[config.mk]
export PLATFORM = asap7
export DESIGN_NAME = dmem_access_arbiter
export DESIGN_NICKNAME = d
export VERILOG_FILES = /design/src/rtl/dmem_access_arbiter_pkg.sv /design/src/rtl/dmem_access_arbiter_rr_pick.sv /design/src/rtl/dmem_access_arbiter.sv
export SDC_FILE = /design/constraint.sdc
export NUM_CORES = 1
export LEC_CHECK = 0
export BUFFER_PORTS_ARGS = -buffer_cell BUFx2_ASAP7_75t_R
export CAP_MARGIN = 20
export CELL_PAD_IN_SITES_DETAIL_PLACEMENT = 1
export CELL_PAD_IN_SITES_GLOBAL_PLACEMENT = 1
export CORE_MARGIN = 1.5
export CORE_UTILIZATION = 28
export CORNER = TC
export CTS_CLUSTER_SIZE = 28
export DETAILED_ROUTE_END_ITERATION = 10
export GPL_TIMING_DRIVEN = 0
export PLACE_DENSITY_LB_ADDON = 0.1
export SYNTH_ARGS = -nofsm -noshare
export SYNTH_HDL_FRONTEND = slang
export SYNTH_HIERARCHICAL = 1
export SYNTH_MINIMUM_KEEP_SIZE = 0
export SYNTH_SLANG_ARGS = --single-unit
[constraint.sdc]
# times in ps, capacitances in fF
create_clock -name CLK -period 350 [get_ports CLK]
set_clock_uncertainty 10 [all_clocks]
set_input_delay 35 -clock CLK [delete_from_list [all_inputs] [get_ports CLK]]
set_output_delay 35 -clock CLK [all_outputs]
set_load 2 [all_outputs]
[src/rtl/dmem_access_arbiter_pkg.sv]
// Shared constants and FSM encoding for the data-memory access arbiter.
package dmem_access_arbiter_pkg;

    localparam int unsigned DMEM_WIDTH = 32;
    localparam int unsigned DMEM_DEPTH = 100;

    typedef enum logic {
        StArb    = 1'b0,
        StLocked = 1'b1
    } state_e;

endpackage

[src/rtl/dmem_access_arbiter_rr_pick.sv]
// Combinational round-robin picker: first requester at or after ptr, wrapping.
module dmem_access_arbiter_rr_pick #(
    parameter int unsigned N_REQ = 2,
    parameter int unsigned IW    = 1
) (
    input  logic [N_REQ-1:0] req_i,
    input  logic [IW-1:0]    ptr_i,
    output logic [N_REQ-1:0] gnt_o,
    output logic [IW-1:0]    idx_o
);

    int unsigned    j;
    logic [IW-1:0]  jj;
    logic           found;

    always_comb begin
        gnt_o = '0;
        idx_o = '0;
        found = 1'b0;
        j     = 0;
        jj    = '0;
        for (int unsigned k = 0; k < N_REQ; k++) begin
            j  = (32'(ptr_i) + k) % N_REQ;
            jj = IW'(j);
            if (req_i[jj] && !found) begin
                found     = 1'b1;
                gnt_o[jj] = 1'b1;
                idx_o     = jj;
            end
        end
    end

endmodule

[src/rtl/dmem_access_arbiter.sv]
// Round-robin arbiter sharing one single-port data memory, with burst lock.
module dmem_access_arbiter
    import dmem_access_arbiter_pkg::*;
#(
    parameter int unsigned N_REQ = 2,
    parameter int unsigned AW    = DMEM_WIDTH,
    parameter int unsigned DEPTH = DMEM_DEPTH
) (
    input  logic                CLK,
    input  logic                RST,
    input  logic [N_REQ-1:0]    req_i,
    input  logic [N_REQ-1:0]    we_i,
    input  logic [N_REQ-1:0]    lock_i,
    input  logic [N_REQ*AW-1:0] addr_i,
    input  logic [N_REQ*AW-1:0] wdata_i,
    output logic [N_REQ-1:0]    gnt_o,
    output logic [N_REQ-1:0]    rvalid_o,
    output logic [AW-1:0]       rdata_o,
    output logic [N_REQ-1:0]    err_o,
    output logic [AW-1:0]       mem_a_o,
    output logic                mem_we_o,
    output logic [AW-1:0]       mem_wd_o,
    input  logic [AW-1:0]       mem_rd_i
);

    localparam int unsigned IW = (N_REQ > 1) ? $clog2(N_REQ) : 1;

    state_e            state_q, state_d;
    logic [IW-1:0]     ptr_q, ptr_d, owner_q, owner_d;
    logic [N_REQ-1:0]  rvalid_q, rvalid_d, err_q, err_d;
    logic [AW-1:0]     rdata_q, rdata_d;

    logic              owner_hold, any_gnt, in_range, g_we, g_lock;
    logic [N_REQ-1:0]  pick_req, pick_gnt;
    logic [IW-1:0]     g_idx;
    logic [AW-1:0]     g_addr, g_wdata;

    // A locked owner that still requests masks everyone else; otherwise arbitrate normally.
    assign owner_hold = (state_q == StLocked) && req_i[owner_q];
    assign pick_req   = owner_hold ? (N_REQ'(1) << owner_q) : req_i;

    dmem_access_arbiter_rr_pick #(
        .N_REQ (N_REQ),
        .IW    (IW)
    ) u_rr_pick (
        .req_i (pick_req),
        .ptr_i (ptr_q),
        .gnt_o (pick_gnt),
        .idx_o (g_idx)
    );

    assign gnt_o    = RST ? pick_gnt : '0;
    assign any_gnt  = |gnt_o;
    assign g_addr   = addr_i[g_idx*AW +: AW];
    assign g_wdata  = wdata_i[g_idx*AW +: AW];
    assign g_we     = we_i[g_idx];
    assign g_lock   = lock_i[g_idx];
    assign in_range = g_addr < AW'(DEPTH);

    assign mem_a_o  = any_gnt ? g_addr : '0;
    assign mem_wd_o = any_gnt ? g_wdata : '0;
    assign mem_we_o = any_gnt & g_we & in_range;

    always_comb begin
        state_d  = state_q;
        ptr_d    = ptr_q;
        owner_d  = owner_q;
        rvalid_d = '0;
        err_d    = '0;
        rdata_d  = rdata_q;
        if (any_gnt) begin
            if (owner_hold) begin
                if (!g_lock) state_d = StArb;
            end else begin
                ptr_d   = (g_idx == IW'(N_REQ - 1)) ? '0 : g_idx + 1'b1;
                owner_d = g_idx;
                state_d = g_lock ? StLocked : StArb;
            end
            if (!g_we) begin
                rvalid_d = gnt_o;
                rdata_d  = in_range ? mem_rd_i : '0;
            end
            if (!in_range) err_d = gnt_o;
        end else begin
            state_d = StArb;
        end
    end

    always_ff @(posedge CLK or negedge RST) begin
        if (!RST) begin
            state_q  <= StArb;
            ptr_q    <= '0;
            owner_q  <= '0;
            rvalid_q <= '0;
            err_q    <= '0;
            rdata_q  <= '0;
        end else begin
            state_q  <= state_d;
            ptr_q    <= ptr_d;
            owner_q  <= owner_d;
            rvalid_q <= rvalid_d;
            err_q    <= err_d;
            rdata_q  <= rdata_d;
        end
    end

    assign rvalid_o = rvalid_q;
    assign err_o    = err_q;
    assign rdata_o  = rdata_q;

endmodule
==> Word-level counts from Yosys, hierarchy flattened <==
Index checks and enable logic that the tools add are counted.
{ "totals": {"ff_bits": 39, "input_bits": 168, "output_inout_bits": 103, "elab_cells": 65} }
{ "op_classes": {"n_addsub": 2, "order_cmp": 7, "n_eq_ne": 1, "shifts": 3, "n_mux": 33, "bitwise": 5, "reduce_logical": 8} }
{ "op_table": {"columns": ["operator", "n"], "rows": [
  ["$shiftx 64x7->32", 2],
  ["$mux 32", 3],
  ["$lt 32x7->1 const B", 1],
  ["$mux 1", 20],
  ["$mux 2", 8],
  ["$lt 1x2->1 const B", 4],
  ["$logic_and 1x1->1", 4],
  ["$reduce_and 2->1", 2],
  ["$ne 3x3->1 const B", 1],
  ["$add 1x1->1 const B", 2],
  ["$and 1x1->1", 2],
  ["$demux 1 s1", 2],
  ["$ge 1x1->1 const B", 2],
  ["$not 1->1", 2],
  ["$or 2x2->2", 1],
  ["$reduce_or 2->1", 1],
  ["$shl 1x1->2 const A", 1],
  ["$logic_not 1->1", 1]
]} }

==> Logic depth before layout (Yosys ltp) <==
Gate-level depths: netlist of run 1.
{ "logic_depth": {"depth_word": 15, "depth_mapped": 12, "mapped_depth_nobuf": 9} }

==> Modules after synthesis <==
The synthesis of run 1 kept the hierarchy.
{ "by_module_without_submodules": {"columns": ["mod", "n_inst", "cells_each", "area_each_um2", "seq_area_each_um2"], "rows": [
  ["dmem_access_arbiter", 1, 445, 50.738, 14.784],
  ["dmem_access_arbiter_rr_pick", 1, 4, 0.350, 0.000]
]} }

==> Worst setup path before layout of run 1 <==
No wires, ideal clock.
{ "synth_timing": {"path_type": "register -> output", "startpoint": "register state_q", "endpoint": "output mem_we_o", "arrival_time_ps": 331.0, "required_ps": 305.0, "slack_ps": -26.0, "path_stages_with_launch": 10, "n_path_buf": 2, "cell_sequence": "DFFASRHQNx1 OR3x1 AND2x2 INVx2 OA21x2 BUFx6f BUFx3 AO32x1 AND5x2 AND5x1"} }
{ "synth_via": {"elab_chain_cells": 12, "word_cells_on_any_way": 22, "cone_classes": "order compare: 1; shift: 1; mux: 13; bitwise: 3; reduce/logical: 4"} }
{ "synth_rtl": {"columns": ["item", "line_no", "rtl"], "rows": [
  ["from (decl)", "dmem_access_arbiter.sv:28", "state_e state_q, state_d;"],
  ["from (signal assigned)", "dmem_access_arbiter.sv:91", "state_q <= StArb;"],
  ["from (signal assigned)", "dmem_access_arbiter.sv:98", "state_q <= state_d;"],
  ["$logic_and 1x1->1 *", "dmem_access_arbiter.sv:39", "assign owner_hold = (state_q == StLocked) && req_i[owner_q];"],
  ["$mux 2 *", "dmem_access_arbiter.sv:40", "assign pick_req = owner_hold ? (N_REQ'(1) << owner_q) : req_i;"],
  ["net pick_req[0]", "dmem_access_arbiter.sv:34", "logic [N_REQ-1:0] pick_req, pick_gnt;"],
  ["$mux 1 (not written as such) (2 in a row)", "dmem_access_arbiter_rr_pick.sv:25", "if (req_i[jj] && !found) begin"],
  ["$mux 1", "dmem_access_arbiter_rr_pick.sv:25", null],
  ["$logic_not 1->1", "dmem_access_arbiter_rr_pick.sv:25", null],
  ["$logic_and 1x1->1", "dmem_access_arbiter_rr_pick.sv:25", null],
  ["$mux 1 *", "dmem_access_arbiter_rr_pick.sv:25", null],
  ["net g_idx", "dmem_access_arbiter.sv:35", "logic [IW-1:0] g_idx;"],
  ["branches (longest 3 deep; another with $lt 32x7->1)", null, null],
  ["$and 1x1->1 *", "dmem_access_arbiter.sv:62", "assign mem_we_o = any_gnt & g_we & in_range;"],
  ["to (decl)", "dmem_access_arbiter.sv:21", "output logic mem_we_o,"]
]} }
Mark *: on every way through the listed nets, which the timed path passes. The select of a mux whose other input is x is not followed.

==> Worst setup path in the final report of run 1 <==
{ "layout_timing": {"startpoint": "register owner_q", "endpoint": "output mem_we_o"} }
{ "layout_via": {"elab_chain_cells": 14, "word_cells_on_any_way": 25, "cone_classes": "order compare: 1; shift: 2; mux: 15; bitwise: 3; reduce/logical: 4"} }
{ "layout_rtl": {"columns": ["item", "line_no", "rtl"], "rows": [
  ["from (decl)", "dmem_access_arbiter.sv:29", "logic [IW-1:0] ptr_q, ptr_d, owner_q, owner_d;"],
  ["from (signal assigned)", "dmem_access_arbiter.sv:100", "owner_q <= owner_d;"],
  ["$mux 1 (not written as such) (2 in a row)", "dmem_access_arbiter.sv:39", null],
  ["$logic_and 1x1->1", "dmem_access_arbiter.sv:39", null],
  ["$mux 2 *", "dmem_access_arbiter.sv:40", null],
  ["net pick_req[1]", "dmem_access_arbiter.sv:34", null],
  ["$mux 1 (not written as such) (2 in a row)", "dmem_access_arbiter_rr_pick.sv:25", null],
  ["$mux 1", "dmem_access_arbiter_rr_pick.sv:25", null],
  ["$logic_not 1->1", "dmem_access_arbiter_rr_pick.sv:25", null],
  ["$logic_and 1x1->1", "dmem_access_arbiter_rr_pick.sv:25", null],
  ["$mux 1 *", "dmem_access_arbiter_rr_pick.sv:25", null],
  ["net g_idx", "dmem_access_arbiter.sv:35", null],
  ["branches (longest 3 deep; another with $lt 32x7->1)", null, null],
  ["$and 1x1->1 *", "dmem_access_arbiter.sv:62", null]
]} }
Marks and branches as above.

==> results.ini, run 1 <==
[outcome]
outcome=finished with violations
failed_checks=setup timing

[sta]
setup-violations-final=99
final.min_clock_period_ps=448.6
final.setup.worst_slack_ps=-98.58
layout_worst_path_cycle_share_pct=128.2
timing.final.hold_violations=0
max_clock_freq_mhz=2229
grt_setup_unrepaired=yes
worst-slew-pin-transition_ps=176.9
report.final.slew_viol_count=0
timing.max_slew.rel_slack_pct=44.72

[global_route]
largest_net_degree_at_the_start_of_global_routing=41
grt_util_all_layers_pct=9.671
first_global_vias=5966
remaining_global_route_overflow=0
wire_length_of_the_first_global_routing_pass_mm=3.260

[critical_path]
worst_r2r_startpoint=owner_q$_DFFE_PN0P_
timing.critical_path.arrival_ps=404
timing.critical_path.cells=INVx1, OR3x1, AND2x2, OA21x2, BUFx6f, OR5x1, OAI21x1, AND5x2, AND5x2, BUFx6f
rrSetupSlack_ps=-65
critPathRequiredTime_ps=305
slowest_stage=DFFASRHQNx1
worstSetupPathType=flop to primary output
timing.critical_path.fanout_max=5
largest_stage_delay_on_the_critical_path_ps=71
startpoint_type=flop
r2r_cells=13
worst_r2r_endpoint=rdata_o[0]$_DFFE_PN0P_
worst_setup_path_end_kind=primary output

[pwr]
report.power.total_w=0.0005483
power_density_mw_per_mm2=5839
worst_ir_drop_vdd_mv=2.031
power_leakage_nw=102.4

[route]
overall_routed_net_length_mm=2.225
antenna_violating_nets_post_route=0
drt_drc_violations_left=0
drtIter0Drc=127
drt_pre_antenna_iters=4
wl_per_cell_um=2.456
via_count=5701
post_drt_via_cell_ratio=6.292

[yosys]
synth.ff_latch_count=39
synth.yosys.seq_area_share_pct=28.94
yosys.cell_types.count=28
yosys_warnings=33
synth_ff_type=DFFASRHQNx1
async_flop_share_pct=100.0
post_synth_inst_count=449
synthesized_cell_area_sq_um=51.09
syn_avg_cell_area_sq_um=0.1138

[cts]
cts_tree=built
cts_buffers=5
clock_tree_buffer_depth=2
clk_root_buffer_cell=BUFx4
tritoncts_num_sinks=39
cts_max_level=2
insertion_delay_ps=56
path_clk_slew_ps=27

[finish]
fin_nets=975
top_library_cells_by_usage_in_the_layout_fill_and_taps_aside=219 x BUFx2, 84 x BUFx6f, 73 x AND2x2
finalNonFillerCells=906
drive_gt1_share_pct=68.19
diodes=0
sequential_cell_area_sq_um=14.78
layout.cells.most_common=BUFx2
fillCellCount=1318
areaGrowthSynthToFinish_pct=83.82
final_util_pct=52.79
multi_input_area_sq_um=34.96

[worst_hold_path]
timing.hold.worst.class=input pin to flop
hold-path-endpoint=rdata_o[24]$_DFFE_PN0P_
holdCritStartpoint=mem_rd_i[24]
hold_path_depth=3

[floorplan]
die_height_um=16.51
floorplan.initialDensity_pct=28.72
num_rows=49
die_ar_sq_um=272.5
top_level_ports=271
chipWidth_um=16.51
core_region_area_sq_um=177.9

[place]
worst_slack_at_placement_ps=-70.81
hpwl_mm=1.727
place.detailed.instances=855
gp_routability_congestion=0.5621
io_buffers=270

[job]
maxCapViolCount=0

-- through the flow --
stage          TNS, ps  cell area, sq um  hold slack [ps]
6_report         -7370             93.91            3.393
5_1_grt          -8570             93.91            1.930
4_1_cts          -7157             92.29           0.4049
3_5_place_dp     -5417             75.52            48.32
3_3_place_gp     -5016             75.52            48.47
2_1_floorplan    -1256             52.98            3.837
-- where the power goes --
group / switching (W) / internal, W / total [W]
Combinational: 0.000145 / 0.000232 / 0.000378
Sequential: 0.00000253 / 0.0000794 / 0.0000819
Clock: 0.0000478 / 0.0000408 / 0.0000886
-- state kept, by name (all words and copies together) (netlist names) --
signal and cells:
err_o 2, owner_q 1, ptr_q 1, rdata_o 32, rvalid_o 2, state_q 1
-- metal layers --
layer / track usage (%) / vias to the layer above / wire length [um]
M1: - / 2209 / -
M2: 17.10 / 2899 / 717
M3: 18.08 / 441 / 953
M4: 7.589 / 150 / 340
M5: 5.120 / 2 / 213
M6: 0 / 0 / 0
M7: 0 / - / 0
-- Yosys cell counts, types with 4 or more instances --
cell type | number | area, sq um
AOI21x1 | 4 | 0.4666
OR5x1 | 6 | 0.6998
OA21x2 | 10 | 1.021
AND2x2 | 137 | 11.98
OR4x1 | 6 | 0.6124
AND3x1 | 33 | 2.887
AO21x1 | 68 | 5.949
INVx1 | 44 | 1.925
OR2x2 | 4 | 0.3499
NOR2x1 | 4 | 0.3499
BUFx6f | 4 | 0.5832
OAI21x1 | 6 | 0.6998
DFFASRHQNx1 | 39 | 14.78
AO32x2 | 30 | 3.937
BUFx2 | 35 | 2.552
-- critical path: cells and delay by family, from the launching register on --
kind | cells | cell delay, ps
and+or+nand+nor | 5 | 175
DFF | 1 | 71
buffers and inverters | 3 | 61
AOI/OAI and AO/OA | 2 | 38
-- cells by family after synthesis --
group / after synthesis / share of synthesized area (%)
simple gates: 198 / 35.02
compound gates: 126 / 25.77
buf+inv: 85 / 10.19
flops: 39 / 28.94
other cells: 1 / 0.08562
-- how the worst max path moves through the flow --
stage | startpoint | endpoint | slack [ps] | cells past startpoint
floorplan | state_q$_DFFE_PN0P_ | mem_a_o[12] | -18 | 10
global placement | state_q$_DFFE_PN0P_ | mem_a_o[6] | -67 | 11
detailed placement | state_q$_DFFE_PN0P_ | mem_a_o[5] | -71 | 11
CTS | owner_q$_DFFE_PN0P_ | mem_we_o | -101 | 10
global route | owner_q$_DFFE_PN0P_ | mem_we_o | -114 | 10
finish | owner_q$_DFFE_PN0P_ | mem_we_o | -99 | 10
-- what timing repair did --
item,in CTS,in global routing
endpoints found under the setup margin,102,99
endpoints found under the hold margin,3,2
hold buffers,2,2
cloned,13,0
resized for setup,290,23
pin swaps,38,24
setup buffers,23,3
-- cell type report --
type | count | share of cell area (%)
Clock inverter | 2 | 0.1863
Tie cell | 39 | 1.816
Clock buffer | 6 | 0.7608
Buffer | 40 | 6.521
Inverter | 45 | 2.174
Multi-Input combinational cell | 324 | 37.23
Timing Repair Buffer | 313 | 32.53
Tap cell | 98 | 3.043
Sequential cell | 39 | 15.74
No activity file was read; power rests on OpenSTA's default activity.
==> inputs of run 2 (changes only) <==
--- a/config.mk
+++ b/config.mk
@@ -5,12 +5,13 @@
 export SDC_FILE = /design/constraint.sdc
 export NUM_CORES = 1
 export LEC_CHECK = 0
+export ABC_AREA = 1
 export BUFFER_PORTS_ARGS = -buffer_cell BUFx2_ASAP7_75t_R
 export CAP_MARGIN = 20
 export CELL_PAD_IN_SITES_DETAIL_PLACEMENT = 1
 export CELL_PAD_IN_SITES_GLOBAL_PLACEMENT = 1
 export CORE_MARGIN = 1.5
-export CORE_UTILIZATION = 28
+export CORE_UTILIZATION = 29
 export CORNER = TC
 export CTS_CLUSTER_SIZE = 28
 export DETAILED_ROUTE_END_ITERATION = 10
==> results.ini, run 2 <==
[yosys]
yosys.cell_types.count=22  ; was 28
synth.yosys.seq_area_share_pct=27.47  ; was 28.94%
synth_ff_type=DFFASRHQNx1  ; unchanged
async_flop_share_pct=100.0  ; unchanged
synth.cells.most_frequent=105 x AND2x2, 92 x NAND2x1, 68 x INVx1  ; was 137 x AND2x2, 68 x AO21x1, 44 x INVx1
synth_top_area_cell=DFFASRHQNx1  ; unchanged
synth.ff_latch_count=39  ; unchanged
synth.most_common_cell=AND2x2  ; unchanged
yosys_warnings=33  ; unchanged
yosysTopAreaCellShare_pct=27.47  ; was 28.94%
post_synth_inst_count=480  ; was 449
yosys-top-cells-area=DFFASRHQNx1 27%, AND2x2 17%, NAND2x1 15%  ; was DFFASRHQNx1 29%, AND2x2 23%, AO21x1 12%
synthesized_cell_area_sq_um=53.82  ; was 51.09 sq um
syn_avg_cell_area_sq_um=0.1121  ; was 0.1138 sq um

[floorplan]
floorplan.initialDensity_pct=29.29  ; was 28.72%
die_ar_sq_um=276.3  ; was 272.5 sq um
die_height_um=16.62  ; was 16.51 um
core_region_area_sq_um=183.7  ; was 177.9 sq um
chipWidth_um=16.62  ; was 16.51 um
num_rows=50  ; was 49
top_level_ports=271  ; unchanged

[outcome]
failed_checks=hold timing, setup timing  ; was setup timing
outcome=finished with violations  ; unchanged

[critical_path]
largest_delay_share_family_worst_path=simple AND/OR/NAND/NOR gates  ; unchanged
critPathRequiredTime_ps=305  ; about the same
crit_path_frequent_cell=NOR2x1
largest_stage_delay_on_the_critical_path_ps=70  ; was 71 ps
slowest_stage=DFFASRHQNx1  ; unchanged
startpoint_type=flop  ; unchanged
timing.critical_path.arrival_ps=426  ; was 404 ps
worstPathBufferInverterCount=4  ; was 3
timing.critical_path.cells=AND2x2, OA21x2, INVx1, AO21x2, AOI21x1, BUFx12, BUFx6f, OAI21x1, NOR2x1, NAND3x1, NOR2x1, NAND3x2, NOR2x1, BUFx3  ; was INVx1, OR3x1, AND2x2, OA21x2, BUFx6f, OR5x1, OAI21x1, AND5x2, AND5x2, BUFx6f
worst_setup_path_end_kind=primary output  ; unchanged
worstSetupPathType=flop to primary output  ; unchanged
timing.critical_path.fanout_max=8  ; was 5

[global_route]
largest_net_degree_at_the_start_of_global_routing=42  ; was 41
wire_length_of_the_first_global_routing_pass_mm=3.072  ; was 3.260 mm
remaining_global_route_overflow=0  ; unchanged
grt_util_all_layers_pct=8.728  ; was 9.671%
first_global_vias=5820  ; was 5966

[pwr]
p_seq_share_pct=11.4  ; was 14.9%
power_leakage_nw=103.0  ; was 102.4 nW
internal_power_w=0.0004627  ; was 0.0003527 W
pwr-share-clk_pct=11.2  ; was 16.2%
worst_ir_drop_vdd_mv=3.185  ; was 2.031 mV
switching_share_pct=40.07  ; was 35.66%
power_density_mw_per_mm2=7988  ; was 5839 mW/mm^2
net-switching-power_w=0.0003094  ; was 0.0001956 W
comb_power_share_pct=77.5  ; was 68.9%

[sta]
final.setup.worst_slack_ps=-121.3  ; was -98.58 ps
setup-violations-final=102  ; was 99
grt_setup_unrepaired=yes  ; unchanged
timing.final.hold_violations=3  ; was 0
final.min_clock_period_ps=471.3  ; was 448.6 ps
worst-slew-pin-transition_ps=197.6  ; was 176.9 ps
report.final.slew_viol_count=0  ; unchanged
final.setup.tns_ps=-9514  ; was -7370 ps
layout_worst_path_cycle_share_pct=134.7  ; was 128.2%
timing.max_slew.rel_slack_pct=38.27  ; was 44.72%
timing.hold.ws_ps=-4.528  ; was 3.393 ps
max_clock_freq_mhz=2122  ; was 2229 MHz

[route]
highest-signal-layer=M5
via_count=5428  ; was 5701
overall_routed_net_length_mm=2.090  ; was 2.225 mm
drtIter0Drc=45  ; was 127
post_drt_via_cell_ratio=5.637  ; was 6.292
drt_pre_antenna_iters=3  ; was 4
routed-wl-m3_um=934  ; was 953 um
antenna_violating_nets_post_route=0  ; unchanged
wl_m4_um=299  ; was 340 um
wl_per_cell_um=2.170  ; was 2.456 um
m2Wirelength_um=676  ; was 717 um
drt_drc_violations_left=0  ; unchanged

[finish]
largest_reg_flops=32  ; unchanged
areaGrowthSynthToFinish_pct=79.65  ; was 83.82%
fin_nets=1030  ; was 975
drive_gt1_share_pct=58.05  ; was 68.19%
diodes=0  ; unchanged
layout.cells.most_common=BUFx2  ; unchanged
final_util_pct=52.63  ; was 52.79%
fillCellCount=1386  ; was 1318
top_library_cells_by_usage_in_the_layout_fill_and_taps_aside=241 x BUFx2, 89 x NAND2x1, 75 x BUFx6f  ; was 219 x BUFx2, 84 x BUFx6f, 73 x AND2x2
layout_cell_area_excl_fill_sq_um=96.68  ; was 93.91 sq um

[cts]
cts_buffers=5  ; unchanged
insertion_delay_ps=56  ; about the same
path_clk_slew_ps=23  ; was 27 ps
tritoncts_num_sinks=39  ; unchanged
clock_tree_buffer_depth=2  ; unchanged
clk_root_buffer_cell=BUFx4  ; unchanged
cts_max_level=2  ; unchanged
cts_tree=built  ; unchanged

[place]
io_buffers=270  ; unchanged
gp_routability_congestion=0.5570  ; was 0.5621
hpwl_mm=1.630  ; was 1.727 mm
placed_cell_area_sq_um=78.75  ; was 75.52 sq um

[job]
maxCapViolCount=0  ; unchanged

[worst_hold_path]
timing.hold.worst.class=input pin to asynchronous set/reset pin  ; was input pin to flop

-- run 2: cell count changes after synthesis, moves of 9 or more --
cell / before / now
BUFx2: 35 / 17
NAND2x1: 3 / 92
OA21x2: 10 / 1
AO21x1: 68 / 37
OAI21x1: 6 / 55
AO32x2: 30 / 0
NOR2x1: 4 / 27
AND3x1: 33 / 1
INVx1: 44 / 68
AND2x2: 137 / 105
-- run 2: cells by family (layout without fill, tap and decap cells) --
group,Yosys count,in the layout,share of synthesized area (%)
AND/OR/NAND/NOR,233,233,39.04
AO/OA/AOI/OAI,104,104,20.51
buffers and inverters,103,448,12.90
flip-flops,39,39,27.47
other,1,39,0.08128
-- run 2: what timing repair did --
| item | CTS | global route |
|---|---|---|
| hold buffers | 33 | 0 |
| setup buffers | 11 | 10 |
| pin swaps | 15 | 42 |
| endpoints found under the hold margin | 33 | 0 |
| gates cloned | 12 | 4 |
| setup endpoints to repair | 103 | 103 |
| resized for setup | 106 | 168 |
-- run 2: worst paths after layout --
path,start,to,slack [ps],depth (start not counted)
min,RST,rdata_o[12]$_DFFE_PN0P_,-5,1
max reg2reg,owner_q$_DFFE_PN0P_,rdata_o[8]$_DFFE_PN0P_,-100,17
min in group CLK,we_i[0],rvalid_o[1]$_DFF_PN0_,5,3
max in group asynchronous,RST,rdata_o[29]$_DFFE_PN0P_,288,1
max,owner_q$_DFFE_PN0P_,mem_we_o,-121,14
min reg2reg,ptr_q$_DFFE_PN0P_,ptr_q$_DFFE_PN0P_,47,1
-- run 2: power groups by stage --
| stage | clock [W] | combinational, W | sequential [W] |
|---|---|---|---|
| after floorplan | 0 | 0.000297 | 0.0000901 |
| after global placement | 0 | 0.000408 | 0.0000904 |
| after detailed placement | 0 | 0.000412 | 0.0000906 |
| after CTS | 0.0000888 | 0.000494 | 0.0000878 |
| after global routing | 0.0000921 | 0.000623 | 0.0000881 |
| final | 0.0000864 | 0.000598 | 0.0000877 |
-- run 2: worst register-to-register path, delay by kind of cell, from the launching register on --
family,cells,stage delay [ps]
AO/OA/AOI/OAI,6,108
buffers and inverters,6,146
flip-flops,1,70
AND/OR/NAND/NOR,5,99
-- run 2: per-layer routing --
| layer | global-route usage (%) | vias up |
|---|---|---|
| M1 | - | 2171 |
| M2 | 15.28 | 2696 |
| M3 | 16.72 | 391 |
| M4 | 6.571 | 170 |
| M5 | 4.491 | 0 |
| M6 | 0 | 0 |
| M7 | 0 | - |
-- run 2: area by class of cell --
type	instances	area, sq um	share of cell area, %
flip-flops and latches	39	14.78	15.29
inverters	73	3.397	3.514
plain buffers	29	5.293	5.474
tie cells	39	1.706	1.764
multi-input cells	337	35.28	36.50
well taps	100	2.916	3.016
repair inverters	1	0.07290	0.07540
clock buffers	8	0.8602	0.8898
repair buffers	337	32.37	33.48
-- run 2: metrics by stage --
| step | hold WS [ps] | cells | setup slack [ps] | power, W |
|---|---|---|---|---|
| 5_1_grt | 0.6483 | 963 | -140.9 | 0.0008034 |
| 6_report | -4.528 | 963 | -121.3 | 0.0007722 |
| 3_5_place_dp | 48.55 | 888 | -96.36 | 0.0005025 |
| 2_1_floorplan | 3.837 | 518 | -53.09 | 0.0003868 |
| 4_1_cts | 1.394 | 952 | -124.7 | 0.0006702 |
| 3_3_place_gp | 48.31 | 888 | -94.27 | 0.0004987 |
